`config.mk`:
```
export PLATFORM = ihp-sg13g2
export DESIGN_NAME = switch_allocator
export DESIGN_NICKNAME = d
export VERILOG_FILES = /design/src/rtl/switch_allocator.sv
export SDC_FILE = /design/constraint.sdc
export NUM_CORES = 1
export LEC_CHECK = 0
export BUFFER_PORTS_ARGS = -buffer_cell sg13g2_buf_2
export CORE_MARGIN = 17
export CORE_UTILIZATION = 39
export CTS_CLUSTER_SIZE = 5
export DETAILED_ROUTE_END_ITERATION = 16
export PLACE_DENSITY = 0.73
export SLEW_MARGIN = 20
export SYNTH_ARGS = -nofsm -noshare
export SYNTH_HDL_FRONTEND = slang
export SYNTH_SLANG_ARGS = --single-unit
```
`constraint.sdc`:
```
create_clock -name clk -period 1.1 [get_ports clk]
set_clock_uncertainty 0.15 [all_clocks]
set_input_delay 0.11 -clock clk [delete_from_list [all_inputs] [get_ports clk]]
set_output_delay 0.11 -clock clk [all_outputs]
set_load 0.01 [all_outputs]
```
`src/rtl/switch_allocator.sv`:
```
// rtl/switch_allocator.sv - round-robin switch allocator with per-output credit gating
//
// Ports:
//   clk, reset_n        clock, asynchronous active-low reset
//   req_valid[i]        input i has a head flit
//   req_port[i]         one-hot requested output of input i
//   credit_in[o]        one credit returned on output o (single-cycle pulse)
//   grant[i]            combinational: input i wins this cycle and pops its head flit
//   sa_mapping[i]       registered one-hot output for input i (crossbar select)
//   sa_valid[i]         registered per-input valid for the crossbar
//   credit_cnt[o]       current downstream credits on output o
//   credit_err          sticky: a credit return would have exceeded BUF_DEPTH

module switch_allocator #(
    parameter int NUM_PORTS = 4,
    parameter int BUF_DEPTH = 4,
    localparam int CW = $clog2(BUF_DEPTH + 1)
) (
    input  logic                 clk,
    input  logic                 reset_n,
    input  logic [NUM_PORTS-1:0] req_valid,
    input  logic [NUM_PORTS-1:0] req_port [NUM_PORTS],
    input  logic [NUM_PORTS-1:0] credit_in,
    output logic [NUM_PORTS-1:0] grant,
    output logic [NUM_PORTS-1:0] sa_mapping [NUM_PORTS],
    output logic [NUM_PORTS-1:0] sa_valid,
    output logic [CW-1:0]        credit_cnt [NUM_PORTS],
    output logic                 credit_err
);

    localparam int PW = (NUM_PORTS > 1) ? $clog2(NUM_PORTS) : 1;
    localparam logic [CW-1:0]        FULL    = CW'(BUF_DEPTH);
    localparam logic [CW-1:0]        CNT_ONE = CW'(1);
    localparam logic [PW-1:0]        PTR_ONE = PW'(1);
    localparam logic [PW-1:0]        PTR_MAX = PW'(NUM_PORTS - 1);
    localparam logic [NUM_PORTS-1:0] VEC_ONE = NUM_PORTS'(1);

    logic [NUM_PORTS-1:0] req_ok;
    logic [NUM_PORTS-1:0] req_mat [NUM_PORTS];  // req_mat[o][i]: input i eligible for output o
    logic [PW-1:0]        rr_ptr  [NUM_PORTS];
    logic [NUM_PORTS-1:0] out_gnt;
    logic [PW-1:0]        out_win [NUM_PORTS];
    logic [NUM_PORTS-1:0] win_oh  [NUM_PORTS];
    logic [CW-1:0]        cnt_next [NUM_PORTS];
    logic [NUM_PORTS-1:0] ovf;

    // A request only counts when its output select is exactly one-hot;
    // zero or multi-hot selects are ignored entirely.
    always_comb begin
        for (int i = 0; i < NUM_PORTS; i++) begin
            req_ok[i] = req_valid[i] && (req_port[i] != '0) &&
                        ((req_port[i] & (req_port[i] - VEC_ONE)) == '0);
        end
    end

    // Arbitration looks only at the registered credit count, so credit_in
    // never reaches grant combinationally.
    always_comb begin
        for (int o = 0; o < NUM_PORTS; o++) begin
            for (int i = 0; i < NUM_PORTS; i++) begin
                req_mat[o][i] = req_ok[i] && req_port[i][o] && (credit_cnt[o] != '0);
            end
        end
    end

    // Per-output round-robin: scan from rr_ptr upward with wrap, first hit wins.
    always_comb begin
        int idx;
        idx = 0;
        for (int o = 0; o < NUM_PORTS; o++) begin
            out_gnt[o] = 1'b0;
            out_win[o] = '0;
            win_oh[o]  = '0;
            for (int k = 0; k < NUM_PORTS; k++) begin
                idx = int'(rr_ptr[o]) + k;
                if (idx >= NUM_PORTS) begin
                    idx = idx - NUM_PORTS;
                end
                if (!out_gnt[o] && req_mat[o][idx]) begin
                    out_gnt[o]     = 1'b1;
                    out_win[o]     = PW'(idx);
                    win_oh[o][idx] = 1'b1;
                end
            end
        end
    end

    // Each input asks for one output, so OR-ing the per-output winners
    // can never give an input two grants.
    always_comb begin
        grant = '0;
        for (int o = 0; o < NUM_PORTS; o++) begin
            grant = grant | win_oh[o];
        end
    end

    // Credit update: a grant and a return in the same cycle cancel; a return
    // with the counter already full saturates and flags an error.
    always_comb begin
        for (int o = 0; o < NUM_PORTS; o++) begin
            cnt_next[o] = credit_cnt[o];
            ovf[o]      = 1'b0;
            if (credit_in[o] && !out_gnt[o]) begin
                if (credit_cnt[o] >= FULL) begin
                    ovf[o] = 1'b1;
                end else begin
                    cnt_next[o] = credit_cnt[o] + CNT_ONE;
                end
            end else if (!credit_in[o] && out_gnt[o]) begin
                cnt_next[o] = credit_cnt[o] - CNT_ONE;
            end
        end
    end

    always_ff @(posedge clk or negedge reset_n) begin
        if (!reset_n) begin
            for (int o = 0; o < NUM_PORTS; o++) begin
                rr_ptr[o]     <= '0;
                credit_cnt[o] <= FULL;
                sa_mapping[o] <= '0;
            end
            sa_valid   <= '0;
            credit_err <= 1'b0;
        end else begin
            for (int o = 0; o < NUM_PORTS; o++) begin
                if (out_gnt[o]) begin
                    rr_ptr[o] <= (out_win[o] == PTR_MAX) ? '0 : out_win[o] + PTR_ONE;
                end
                credit_cnt[o] <= cnt_next[o];
            end
            for (int i = 0; i < NUM_PORTS; i++) begin
                sa_mapping[i] <= grant[i] ? req_port[i] : '0;
            end
            sa_valid <= grant;
            if (|ovf) begin
                credit_err <= 1'b1;
            end
        end
    end

endmodule

```
==> results, run 1 <==
- The critical path contains buffers and inverters numbering 2 combined.
- The number of clock buffers added by TritonCTS is 9.
- The critical path class is register to output port.
- The initial antenna violation count is 0.
- The tree is rooted in a buf_4.
- The wire length of the first global-routing pass is 20100 um.
- The worst setup path is launched from a register.
- The library cell used most frequently in the layout, excluding fill and tap cells, is buf_1.
- The number of max-fanout violations in the final report is 0.
- The critical path starts at credit_cnt[9]$_DFFE_PN0P_.
- The count of max-cap constraint violations is 0.
- The top cell types in the final layout, fill and taps aside, are buf_1, buf_2, o21ai_1, dfrbpq_1, inv_1.
- Setup repair after global routing could not meet its margin everywhere.
- For the worst-skew pair, the clock arrives at the later sink with an insertion delay of 0.23 ns.
- Routability-driven placement finished with a final weighted congestion of 0.518.
- In the finished design, the share of the clock period the worst path needs comes to 1.40.
- In the routed layout, each cell is associated on average with a via count of 5.87.
- The via count of the first global-routing pass is 3306.
- By area the synthesized netlist is led by dfrbpq_1, o21ai_1, nor2_1.
- The final antenna-violating net count is 0.
- In the final layout, the share of cells above drive strength 1 is 0.335.
- The simple logic cell fraction of the synthesized area is 0.355.
- The cell leakage power is 315 nW.
- The launch point of the worst hold path is req_port[13].
- The flip-flop and latch count after synthesis is 41.
- The overflow left after global routing is 0.
- The starting density of the core is 0.409.
- Port buffering added 62 buffers.
- Of all nets on the critical path, the largest fanout is 3.
- The number of primary I/O pins is 63.
- The setup slack after layout is -0.437 ns.
- The biggest area consumer among synthesized cells is dfrbpq_1.
- From left edge to right edge, the die measures 144 um.
- Counting I/O delays and the setup requirement, the final critical path takes 1.54 ns.
- The path class of the lowest-slack min-delay path is primary input to register.
- The required time reported for the critical path endpoint is 0.84 ns.
- The portion of the post-synthesis area used by sequential elements is 0.424.
- The area growth from synthesis to layout is 56.1%.
- Dividing the detail-routed wire length by the instance count gives 22.8 um.
- After detailed routing, the total wire length is 13200 um.
- The post-synthesis share of cell area spent on xor and xnor gates is 0.00920.
- The area share of the largest cell type after synthesis is 0.424.
- For this block, the initial DRC count from the detailed router was 403.
- By area, the combinational part of the netlist is dominated by simple AND/OR/NAND/NOR gates.
- The clock passes through at most 2 buffers.
- The total number of vias is 3381.
- Timing would allow up to 651 MHz.
- The multiplexer fraction of the synthesized cell area is 0.00383.
- The mean post-synth cell area is 14.9 um^2.
- CTS built an H-tree with a depth of 3.
- The number of failing hold endpoints at the final stage came to 0.
- The die covers 20800 um^2.
- STA classifies the critical path endpoint as an output port.
- The checks that failed: setup timing.
- The placement row count is 28.
- The total routing resource utilization after global routing is 0.0833.
- Counting every net in the synthesized netlist gives 344.
- The power per unit of standard cell area is 721 nW/um^2.
- In this run the tightest slew margin relative to its limit is 0.902.
- The post-synth design cell area is 4730 um^2.
- The number of antenna cells inserted is 0.
- The number of pins with negative max-slew slack in the final report came to 0.
- The slowest stage of the critical path belongs to the cell dfrbpq_2.
- The transition at the pin with the smallest max-transition slack is 0.246 ns.
- TritonCTS built the clock tree.
- VDD sags by at most 12.2 mV.
- Detailed placement ended at an HPWL of 9690 um.
- Clock-pin slew was measured on the worst setup and hold paths at 0.04 ns.
- The most common cell type on the critical path is o21ai_1.
- In this run the standard cell core region covers 11600 um^2.
- Walking the worst path, the cells encountered are nand2b_2 -> buf_1 -> o21ai_1 -> nor2_2 -> o21ai_1 -> and3_2 -> or4_1 -> buf_2.
- The setup total negative slack is -3.45 ns.
- Entering global routing, the biggest net connects 9 pins.
- The height of the die is 144 um.
- At the end of the flow, the number of nets in the layout was 597.
- In this run the critical register-to-register path is launched from credit_cnt[9]$_DFFE_PN0P_.
- Setup violations remaining at the end of the flow were counted as 31.
- In the routed design, unresolved DRC markers number 0.
- The complex-gate fraction of the synthesized area was 0.170.
- The run finished, with violations left.
- The total power draw is 5.33 mW.
- The detailed-routing iteration count for the pre-antenna-repair pass is 5.
- Counting distinct cell types in the post-synthesis netlist gives 33.
- At the worst endpoint, the arrival time is 1.28 ns.
- The design received a total of 0 well taps at floorplan.
- The count of mapped cells out of synthesis is 318.
- In this design, the stage delay of the slowest critical-path cell is 0.19 ns.
- OpenSTA, run right after detailed placement, puts the worst setup slack at -0.333 ns.
- The dominant delay contributor by cell family on the critical path is simple AND/OR/NAND/NOR gates.
- The total clock sinks is 41.
- For this run, the number of Yosys warnings is 1.
==> metrics by stage <==
step | cell area (um^2) | std cells | hold WS, ns | util
after floorplan | 4780 | 318 | 0.0570 | -
after global placement | 6420 | 518 | 0.157 | 0.554
after detailed placement | 6420 | 518 | 0.164 | 0.554
after CTS | 7050 | 569 | 0.121 | 0.609
after global routing | 7390 | 576 | 0.120 | 0.638
final | 7390 | 576 | 0.115 | 0.638
==> kinds of logic after synthesis <==
logic type	count (synthesis)
flops	41
mux	1
xor+xnor	3
buf+inv	29
compound gates	79
simple gates	165
==> cell type report <==
cell class / instances / area (um^2)
inverters: 24 / 147
fillers: 601 / 4190
repair buffers: 247 / 2280
clock buffers: 9 / 131
flip-flops and latches: 41 / 2010
multi-input cells: 248 / 2780
clock inverters: 7 / 38.1
==> worst paths after layout <==
check | end | slack [ns] | cells after the start
setup / recovery | grant[3] | -0.44 | 8
hold / removal | sa_mapping[14]$_DFF_PN0_ | 0.12 | 5
setup reg to reg | sa_valid[3]$_DFF_PN0_ | -0.20 | 8
hold reg to reg | rr_ptr[4]$_DFFE_PN0P_ | 0.18 | 1
max in group asynchronous | sa_mapping[7]$_DFF_PN0_ | 0.52 | 2
min in group asynchronous | credit_cnt[11]$_DFFE_PN1P_ | 0.13 | 2
==> per-layer routing <==
layer	global-route usage	vias up	wire length (um)	part of all wire
Metal3	0.122	150	5230	0.40
Metal5	0	-	0	0
Metal4	0.00745	0	940	0.071
Metal1	-	1715	-	-
Metal2	0.216	1516	6990	0.53
==> where the power goes <==
group          switching, mW  total (mW)  internal, mW
combinational           1.01        1.96         0.959
clock                  0.357       0.677         0.320
sequential             0.183        2.68          2.50
total                   1.55        5.33          3.78
==> what timing repair did <==
action,4_1_cts,5_1_grt
pin swaps,33,42
hold endpoints to repair,5,0
endpoints found under the setup margin,28,39
gates resized for setup,34,63
setup buffers,41,31
hold buffers,4,0
==> flip-flops by register name (all words and copies together) (netlist names) <==
signal	cells
sa_mapping	16
credit_cnt	12
rr_ptr	8
sa_valid	4
credit_err	1
==> worst reg2reg max path, stage delays in order (launching register included) <==
cell      delay (ns)
dfrbpq_2        0.19
nand2b_2        0.12
buf_1           0.08
o21ai_1         0.16
nor2_2          0.07
o21ai_1         0.09
and3_2          0.17
or4_1           0.09
buf_1           0.07
==> cell usage after synthesis <==
| cell | number |
|---|---|
| nor2b_1 | 11 |
| a21o_1 | 6 |
| nand3_1 | 18 |
| nor2_2 | 4 |
| a21oi_1 | 16 |
| and4_2 | 2 |
| a21o_2 | 1 |
| inv_2 | 2 |
| nand3b_1 | 4 |
| and4_1 | 6 |
| nor3_1 | 9 |
| mux2_1 | 1 |
| and3_1 | 4 |
| a22oi_1 | 10 |
| nor4_2 | 8 |
| or3_1 | 3 |
| o21ai_1 | 38 |
| or2_1 | 3 |
| nand2b_1 | 17 |
| xnor2_1 | 3 |
| inv_1 | 22 |
| nor2b_2 | 2 |
| or4_1 | 6 |
| nand4_1 | 9 |
| a221oi_1 | 8 |
| nand2_1 | 19 |
| buf_4 | 1 |
| and2_1 | 2 |
| nor3_2 | 1 |
| nor2_1 | 30 |
| buf_1 | 4 |
| nor4_1 | 7 |
| dfrbpq_1 | 41 |
Note: power is estimated with default switching activity, not from simulation.
==> run 2, diff against run 1 <==
Settings changed: PLACE_DENSITY 0.73 to 0.7.
Clock period 1.1 ns to 1.8 ns, I/O delays scaled along.
==> run 2 against run 1 <==
  * The flow now finishes without violations
  * Sequential cell count did not move
  * Hold slack worse by 0.093 ns
  * Sequential share of layout area up 8.3 points
  * Utilization shrank 15 points
  * Largest power group unchanged
==> results, run 2 (synthesis gave the netlist of run 1 again) <==
- The run finished with clean final reports.
- The initial antenna violation count is 0 (unchanged).
- The count of max-cap constraint violations was 0 (unchanged).
- The clock transition at the registers of the reported paths was 0.06 ns (+0.02 ns).
- The H-tree depth was 3 (unchanged).
- The largest buffer count on any clock path was 2 (unchanged).
- STA classifies the critical path endpoint as an output port.
- The worst supply voltage drop on vdd is 3.53 mV (-71%).
- The area of the core is 11600 um^2 (unchanged).
- The fraction of final layout cells sized beyond drive strength 1 was 0.243 (-0.0916).
- The total clock sinks is 41 (unchanged).
- The number of failing hold endpoints at the final stage is 0 (unchanged).
- The transition at the pin with the smallest max-transition slack is 0.356 ns (+0.111 ns).
- The number of primary I/O pins is 63 (unchanged).
- The final routed wire length divided by cell count was 25.2 um (+10%).
- The critical path class is primary input to output port.
- By instance count, the cell type seen most on the critical path is buf_2.
- The delay contributed by the slowest stage of the critical path is 0.28 ns (+0.09 ns).
- The post-DP HPWL is 8450 um (-13%).
- The final weighted congestion of routability-driven global placement is 0.506 (-2.2%).
- The number of buffers added by the clock tree synthesis step is 9 (unchanged).
- The dominant delay contributor by cell family on the critical path is simple AND/OR/NAND/NOR gates.
- The number of buffer cells added on primary ports is 62 (unchanged).
- The height of the die is 144 um (unchanged).
- The total number of vias is 2747 (-19%).
- The violation count after the first detailed-routing iteration is 198 (-51%).
- The number of antenna cells inserted is 0 (unchanged).
- The routed via count divided by cell count is 6.56 (+12%).
- The number of max-fanout violations in the final report was 0 (unchanged).
- For this design, the slowest cell found on the critical path is nand4_1.
- The pin count of the biggest net entering global routing is 9 (unchanged).
- The root buffer cell chosen for the clock tree is buf_4.
- The worst hold slack across all endpoints came to 0.0228 ns (-0.0925 ns).
- The detailed-routing iteration count for the pre-antenna-repair pass came to 4 (-1).
- The via count of the first global-routing pass came to 2721 (-18%).
- The residual DRC count is 0 (unchanged).
- The post-detailed-routing wire length is 10600 um (-20%).
- The overflow left after global routing came to 0 (unchanged).
- The power per unit of standard cell area is 511 nW/um^2 (-29%).
- The final setup violation count is 0 (-100%).
- The leading cell type in the layout, fill and taps excluded is buf_2.
- The post-synthesis to final-layout area growth is 19.7%.
- The placement row count is 28 (unchanged).
- The number of pins with negative max-slew slack in the final report came to 0 (unchanged).
- The depth of the critical timing path with buffers and inverters included is 8 (unchanged).
- The required time reported for the critical path endpoint is 1.47 ns (+0.63 ns).
- TritonCTS built the clock tree.
- The worst path in the final design needs a cycle of 1.71 ns, including I/O delays and setup.
- The final period utilization is 0.947.
- The worst-skew pair later-pin latency came to 0.24 ns (about the same).
- The worst path buffer plus inverter count is 2 (unchanged).
- The cell count of the worst reg-to-reg path is 7 (-1).
- The relative max-transition margin was 0.858 (-0.0442).
- In this run the worst hold path is classified as primary input to async pin.
- The number of well-tap cells placed came to 0 (unchanged).
- The starting density of the core is 0.409 (unchanged).
- The worst setup path is launched from a primary input.
- The final core area utilization was 0.489 (-0.149).
- The width of the die is 144 um (unchanged).
- The cell leakage power came to 394 nW (+25%).
- The data arrival at the endpoint of the critical path is 1.38 ns (+0.10 ns).
- The count of hold-fix buffers inserted at cts came to 0 (-4).
- For this run, the top clock speed supported by timing is 586 MHz.
- The largest register by flop count is sa_mapping.
- In the layout the commonest cells are buf_2, o21ai_1, dfrbpq_1.
- The wire length of the first global-routing pass is 17000 um (-15%).
- The final antenna-violating net count is 0 (unchanged).
- The flip-flop count of the largest register after layout was 16 (unchanged).
- The largest registers in the layout are sa_mapping x16, credit_cnt x12, rr_ptr x8.
- The post-layout net count is 440 (-26%).
- The critical path goes through buf_2 -> nor2_2 -> nand4_1 -> a221oi_1 -> nor3_1 -> a21o_1 -> or4_1 -> buf_2.
- The die outline area is 20800 um^2 (unchanged).
- The total routing resource utilization after global routing is 0.0699 (-0.0134).
- The largest fanout on the critical path is 4 (+1).
run 2: cell count changes in the layout (fill, tap and decap cells not counted), sizes merged:
cell         delta
buf           -153
dlygate4sd3     -4
run 2: per-stage QoR:
stage | total power [mW] | cells | setup TNS, ns | instance area [um^2] | setup slack [ns]
detailed placement | 2.45 | 397 | 0 | 5410 | 0.105
finish | 2.90 | 419 | 0 | 5670 | 0.0949
CTS | 2.87 | 413 | 0 | 5590 | 0.00808
global placement | 2.44 | 397 | 0 | 5410 | 0.115
global route | 3.07 | 419 | -0.0108 | 5670 | -0.0108
floorplan | 2.14 | 318 | 0 | 4730 | 0.464
run 2: worst reg2reg max path, delay by kind of cell (launching register included):
kind	cells	stage delay [ns]
buffers and inverters	1	0.11
AOI/OAI and AO/OA	2	0.25
and+or+nand+nor	4	0.47
DFF	1	0.19
run 2: report_power, final:
part           internal, mW  total, mW  switching (mW)
logic                 0.344      0.760           0.415
clock network         0.195      0.415           0.219
registers              1.53       1.72           0.193
total                  2.07       2.90           0.827
run 2: layout make-up:
class,instances,area [um^2]
Inverter,24,134
Sequential cell,41,2010
Multi-Input combinational cell,248,2580
Clock buffer,9,131
Clock inverter,7,38.1
Timing Repair Buffer,90,767
Fill cell,700,5910
run 2: worst paths after layout:
kind | slack (ns) | to | start
setup / recovery | 0.09 | grant[0] | req_port[5]
hold / removal | 0.02 | rr_ptr[6]$_DFFE_PN0P_ | reset_n
setup reg to reg | 0.51 | sa_valid[0]$_DFF_PN0_ | credit_cnt[9]$_DFFE_PN0P_
hold reg to reg | 0.17 | rr_ptr[4]$_DFFE_PN0P_ | rr_ptr[4]$_DFFE_PN0P_
max in group asynchronous | 0.95 | sa_mapping[11]$_DFF_PN0_ | reset_n
min in group clk | 0.02 | credit_cnt[0]$_DFFE_PN0P_ | credit_in[3]
run 2: layer usage:
layer / vias up / track usage / routed length [um]
Metal3: 77 / 0.119 / 5000
Metal5: - / 0 / 0
Metal2: 1279 / 0.166 / 5250
Metal4: 0 / 0 / 321
Metal1: 1391 / - / -
run 2: repair_timing:
action,CTS,global route
gates resized for setup,2,8
hold endpoints to repair,0,0
cloned,0,0
pin swaps,0,5
setup buffers,0,6
endpoints found under the setup margin,2,4
==> run 3, diff against run 2 <==
Settings changed: ABC_AREA from default to 1, PLACE_DENSITY 0.7 to 0.69.
==> run 3 against run 2 <==
  * Critical path depth increased by 11
  * Clock-buffer cell count stayed put
  * Routed wire length grew 46%
  * Cell area up 50%
  * First-iteration DRC count rose by 42%
  * The run now ends with setup timing unresolved
  * Utilization is 11 points higher
  * Sequential cell count is the same
  * Worst setup slack worse by 0.40 ns
  * Die area up 17%
  * Via count up 51%
==> results, run 3 <==
- The run finished, with violations left.
- The final reports fail on setup timing.
- The portion of the post-synthesis area used by sequential elements was 0.345 (-0.0792).
- The relative max-transition margin is 0.898 (+0.0400).
- The total number of vias is 4140 (+51%).
- The area share of the largest cell type after synthesis is 0.345 (-0.0792).
- The required time reported for the critical path endpoint is 1.47 ns (about the same).
- The largest registers in the layout are sa_mapping x16, credit_cnt x12, rr_ptr x8.
- The post-detailed-routing wire length is 15400 um (+46%).
- The violation count after the first detailed-routing iteration is 281 (+42%).
- The count of max-cap constraint violations came to 0 (unchanged).
- The post-DP HPWL is 11200 um (+33%).
- The sequential standard cell area came to 2020 um^2 (+0.18%).
- Clock tree synthesis selected as its root buffer the cell buf_4.
- The leading cell type by number of instances after synthesis is nand2_1.
- The number of well-tap cells placed was 0 (unchanged).
- The number of pins with negative max-slew slack in the final report came to 0 (unchanged).
- The worst-skew pair later-pin latency is 0.23 ns (about the same).
- The flip-flop count of the largest register after layout is 16 (unchanged).
- The area of the core is 14200 um^2 (+23%).
- The routed via count divided by cell count is 5.18 (-21%).
- The starting density of the core came to 0.409 (about the same).
- The final antenna-violating net count came to 0 (unchanged).
- The width of the die was 156 um (+8.3%).
- The count of placed standard cells including taps is 689 (+74%).
- Ranked by instance count, the synthesized netlist is headed by nand2_1, nor2_1, inv_1.
- The number of antenna cells inserted is 0 (unchanged).
- The post-synth design cell area is 5820 um^2 (+23%).
- The H-tree depth is 3 (unchanged).
- In this run the worst hold path is classified as primary input to register.
- The fraction of final layout cells sized beyond drive strength 1 was 0.284 (+0.0403).
- The mean post-synth cell area is 11.8 um^2 (-21%).
- The largest register by flop count is sa_mapping.
- Setup repair after global routing could not meet its margin everywhere.
- The power per unit of standard cell area came to 808 nW/um^2 (+58%).
- The data arrival at the endpoint of the critical path is 1.77 ns (+0.39 ns).
- The final period utilization was 1.17 (+0.220).
- The residual DRC count was 0 (unchanged).
- The initial antenna violation count is 0 (unchanged).
- The number of primary I/O pins came to 63 (unchanged).
- The final critical-path required period is 2.10 ns (+0.396 ns).
- The largest fanout on the critical path is 3 (-1).
- The endpoint type of the worst setup path is an output port.
- The biggest area consumer among synthesized cells is dfrbpq_1.
- The number of max-fanout violations in the final report was 0 (unchanged).
- The library cells used most frequently in the layout, excluding fill and tap cells, are buf_1, buf_2, nand2_1.
- The post-layout net count is 821 (+87%).
- The flip-flop and latch count after synthesis is 41 (unchanged).
- The launch point of the worst hold path is credit_in[1].
- The detailed-routing iteration count for the pre-antenna-repair pass came to 4 (unchanged).
- The placement row count is 31 (+11%).
- The overflow left after global routing is 0 (unchanged).
- The clock transition at the registers of the reported paths was 0.05 ns (about the same).
- The total clock sinks is 41 (unchanged).
- The library cell used most frequently in the layout, excluding fill and tap cells, is buf_1.
- The height of the die came to 156 um (+8.3%).
- The count of mapped cells out of synthesis came to 494 (+55%).
- The post-synth net total came to 520 (+51%).
- TritonCTS built the clock tree.
- The critical path launch point type is a register.
- The number of failing hold endpoints at the final stage was 0 (unchanged).
- The post-synthesis to final-layout area growth is 45.9%.
- After synthesis, the cell types taking the most area are dfrbpq_1, nand2_1, nand3_1.
- The filler-free cell count of the finished design is 800 (+91%).
- The count of warnings emitted by yosys came to 1 (unchanged).
- The final weighted congestion of routability-driven global placement is 0.524 (+3.5%).
- The timing startpoint of the critical path is credit_cnt[1]$_DFFE_PN0P_.
- The wire length of the first global-routing pass is 24200 um (+42%).
- The final setup violation count is 17 (+17).
- The total area of multi-input combinational cells is 3470 um^2 (+34%).
- The startpoint identified for the worst register-to-register timing path is credit_cnt[3]$_DFFE_PN0P_.
- The pin count of the biggest net entering global routing is 9 (unchanged).
- The transition at the pin with the smallest max-transition slack is 0.256 ns (-0.100 ns).
- The final routed wire length divided by cell count is 19.2 um (-24%).
- The setup slack after layout is -0.301 ns (-0.396 ns).
- The cell leakage power came to 400 nW (+1.6%).
- The number of buffers added by the clock tree synthesis step was 9 (unchanged).
- The predominant post-synthesis flop cell is dfrbpq_1.
- The die outline area was 24400 um^2 (+17%).
- The worst supply voltage drop on vdd was 17.9 mV (+410%).
- The via count of the first global-routing pass is 4067 (+49%).
- The total routing resource utilization after global routing was 0.0845 (+0.0146).
- The total power draw is 6.86 mW (+140%).
- The worst setup path is of the register to output port kind.
- The number of distinct library cells after synthesis is 31 (-6.1%).
- The largest buffer count on any clock path is 2 (unchanged).
- The number of buffer cells added on primary ports is 62 (unchanged).
- The maximum achievable frequency is 476 MHz (-19%).
- The count of fill cells added during filler insertion came to 843 (+20%).
-- run 3: changes by cell type after synthesis, sizes merged, moves of 5 or more --
cell	change
o21ai	-18
nand2	+94
inv	+52
nand3	+45
a221oi	-7
nor4	-14
and4	-8
or4	-6
nor2	+61
nor2b	-7
and2	+5
-- run 3: cell families after synthesis --
kind of cell    count (synthesis)  share of synthesized area
flops                          41                      0.345
xor+xnor                        5                     0.0125
buf+inv                        84                     0.0969
compound gates                 43                     0.0801
simple gates                  321                      0.465
-- run 3: per-stage QoR --
step                       util  setup WS, ns  cell area [um^2]  hold slack (ns)  TNS (ns)
after CTS                 0.587        -0.238              8350           0.0418     -2.53
after floorplan               -         0.190              5820            0.127         0
after detailed placement  0.513        -0.161              7310            0.156     -1.17
after global routing      0.597        -0.439              8490           0.0578     -4.47
final                     0.597        -0.301              8490           0.0605     -1.73
after global placement    0.513        -0.126              7310            0.147    -0.709
-- run 3: cell type report --
| type | instances | share of cell area |
|---|---|---|
| clock buffer | 9 | 0.0154 |
| clock inverter | 7 | 0.00449 |
| inverter | 76 | 0.0541 |
| multi-input combinational | 369 | 0.409 |
| sequential | 41 | 0.238 |
| timing repair buffer | 298 | 0.280 |
-- run 3: timing repair --
action,4_1_cts,5_1_grt
hold buffers,1,0
resized for setup,37,53
hold endpoints to repair,2,0
setup buffers,105,29
endpoints found under the setup margin,6,32
pin swaps,42,57
-- run 3: power by group --
group	total (mW)	internal [mW]	switching, mW
registers	2.03	1.86	0.166
clock network	0.432	0.196	0.236
logic	4.40	1.97	2.44
-- run 3: worst max-delay path, cell delays in order (launching register included) --
cell	delay (ns)
dfrbpq_2	0.19
inv_2	0.04
nand2_2	0.06
nor2_2	0.13
nor2_1	0.06
and2_2	0.11
nand2_2	0.04
nand2_2	0.07
nand2_2	0.04
nand2_2	0.07
buf_2	0.10
inv_4	0.03
nand2_2	0.06
buf_1	0.08
nand3_1	0.04
nand3_1	0.10
buf_2	0.11
nor2_2	0.07
nand2_2	0.07
buf_8	0.08
-- run 3: final timing paths --
check | cells after the start | end | slack [ns]
hold reg to reg | 2 | credit_cnt[11]$_DFFE_PN1P_ | 0.17
hold / removal | 4 | credit_cnt[8]$_DFFE_PN1P_ | 0.06
min in group asynchronous | 2 | sa_mapping[12]$_DFF_PN0_ | 0.37
setup reg to reg | 25 | credit_cnt[5]$_DFFE_PN1P_ | -0.18
setup / recovery | 19 | grant[1] | -0.30
max in group asynchronous | 4 | sa_valid[1]$_DFF_PN0_ | 0.69
-- run 3: metal layers --
layer	vias to the layer above	routed length [um]	track usage
Metal1	2207	-	-
Metal2	1819	8460	0.221
Metal3	114	6170	0.126
Metal4	0	754	0.00224
Metal5	-	0	0
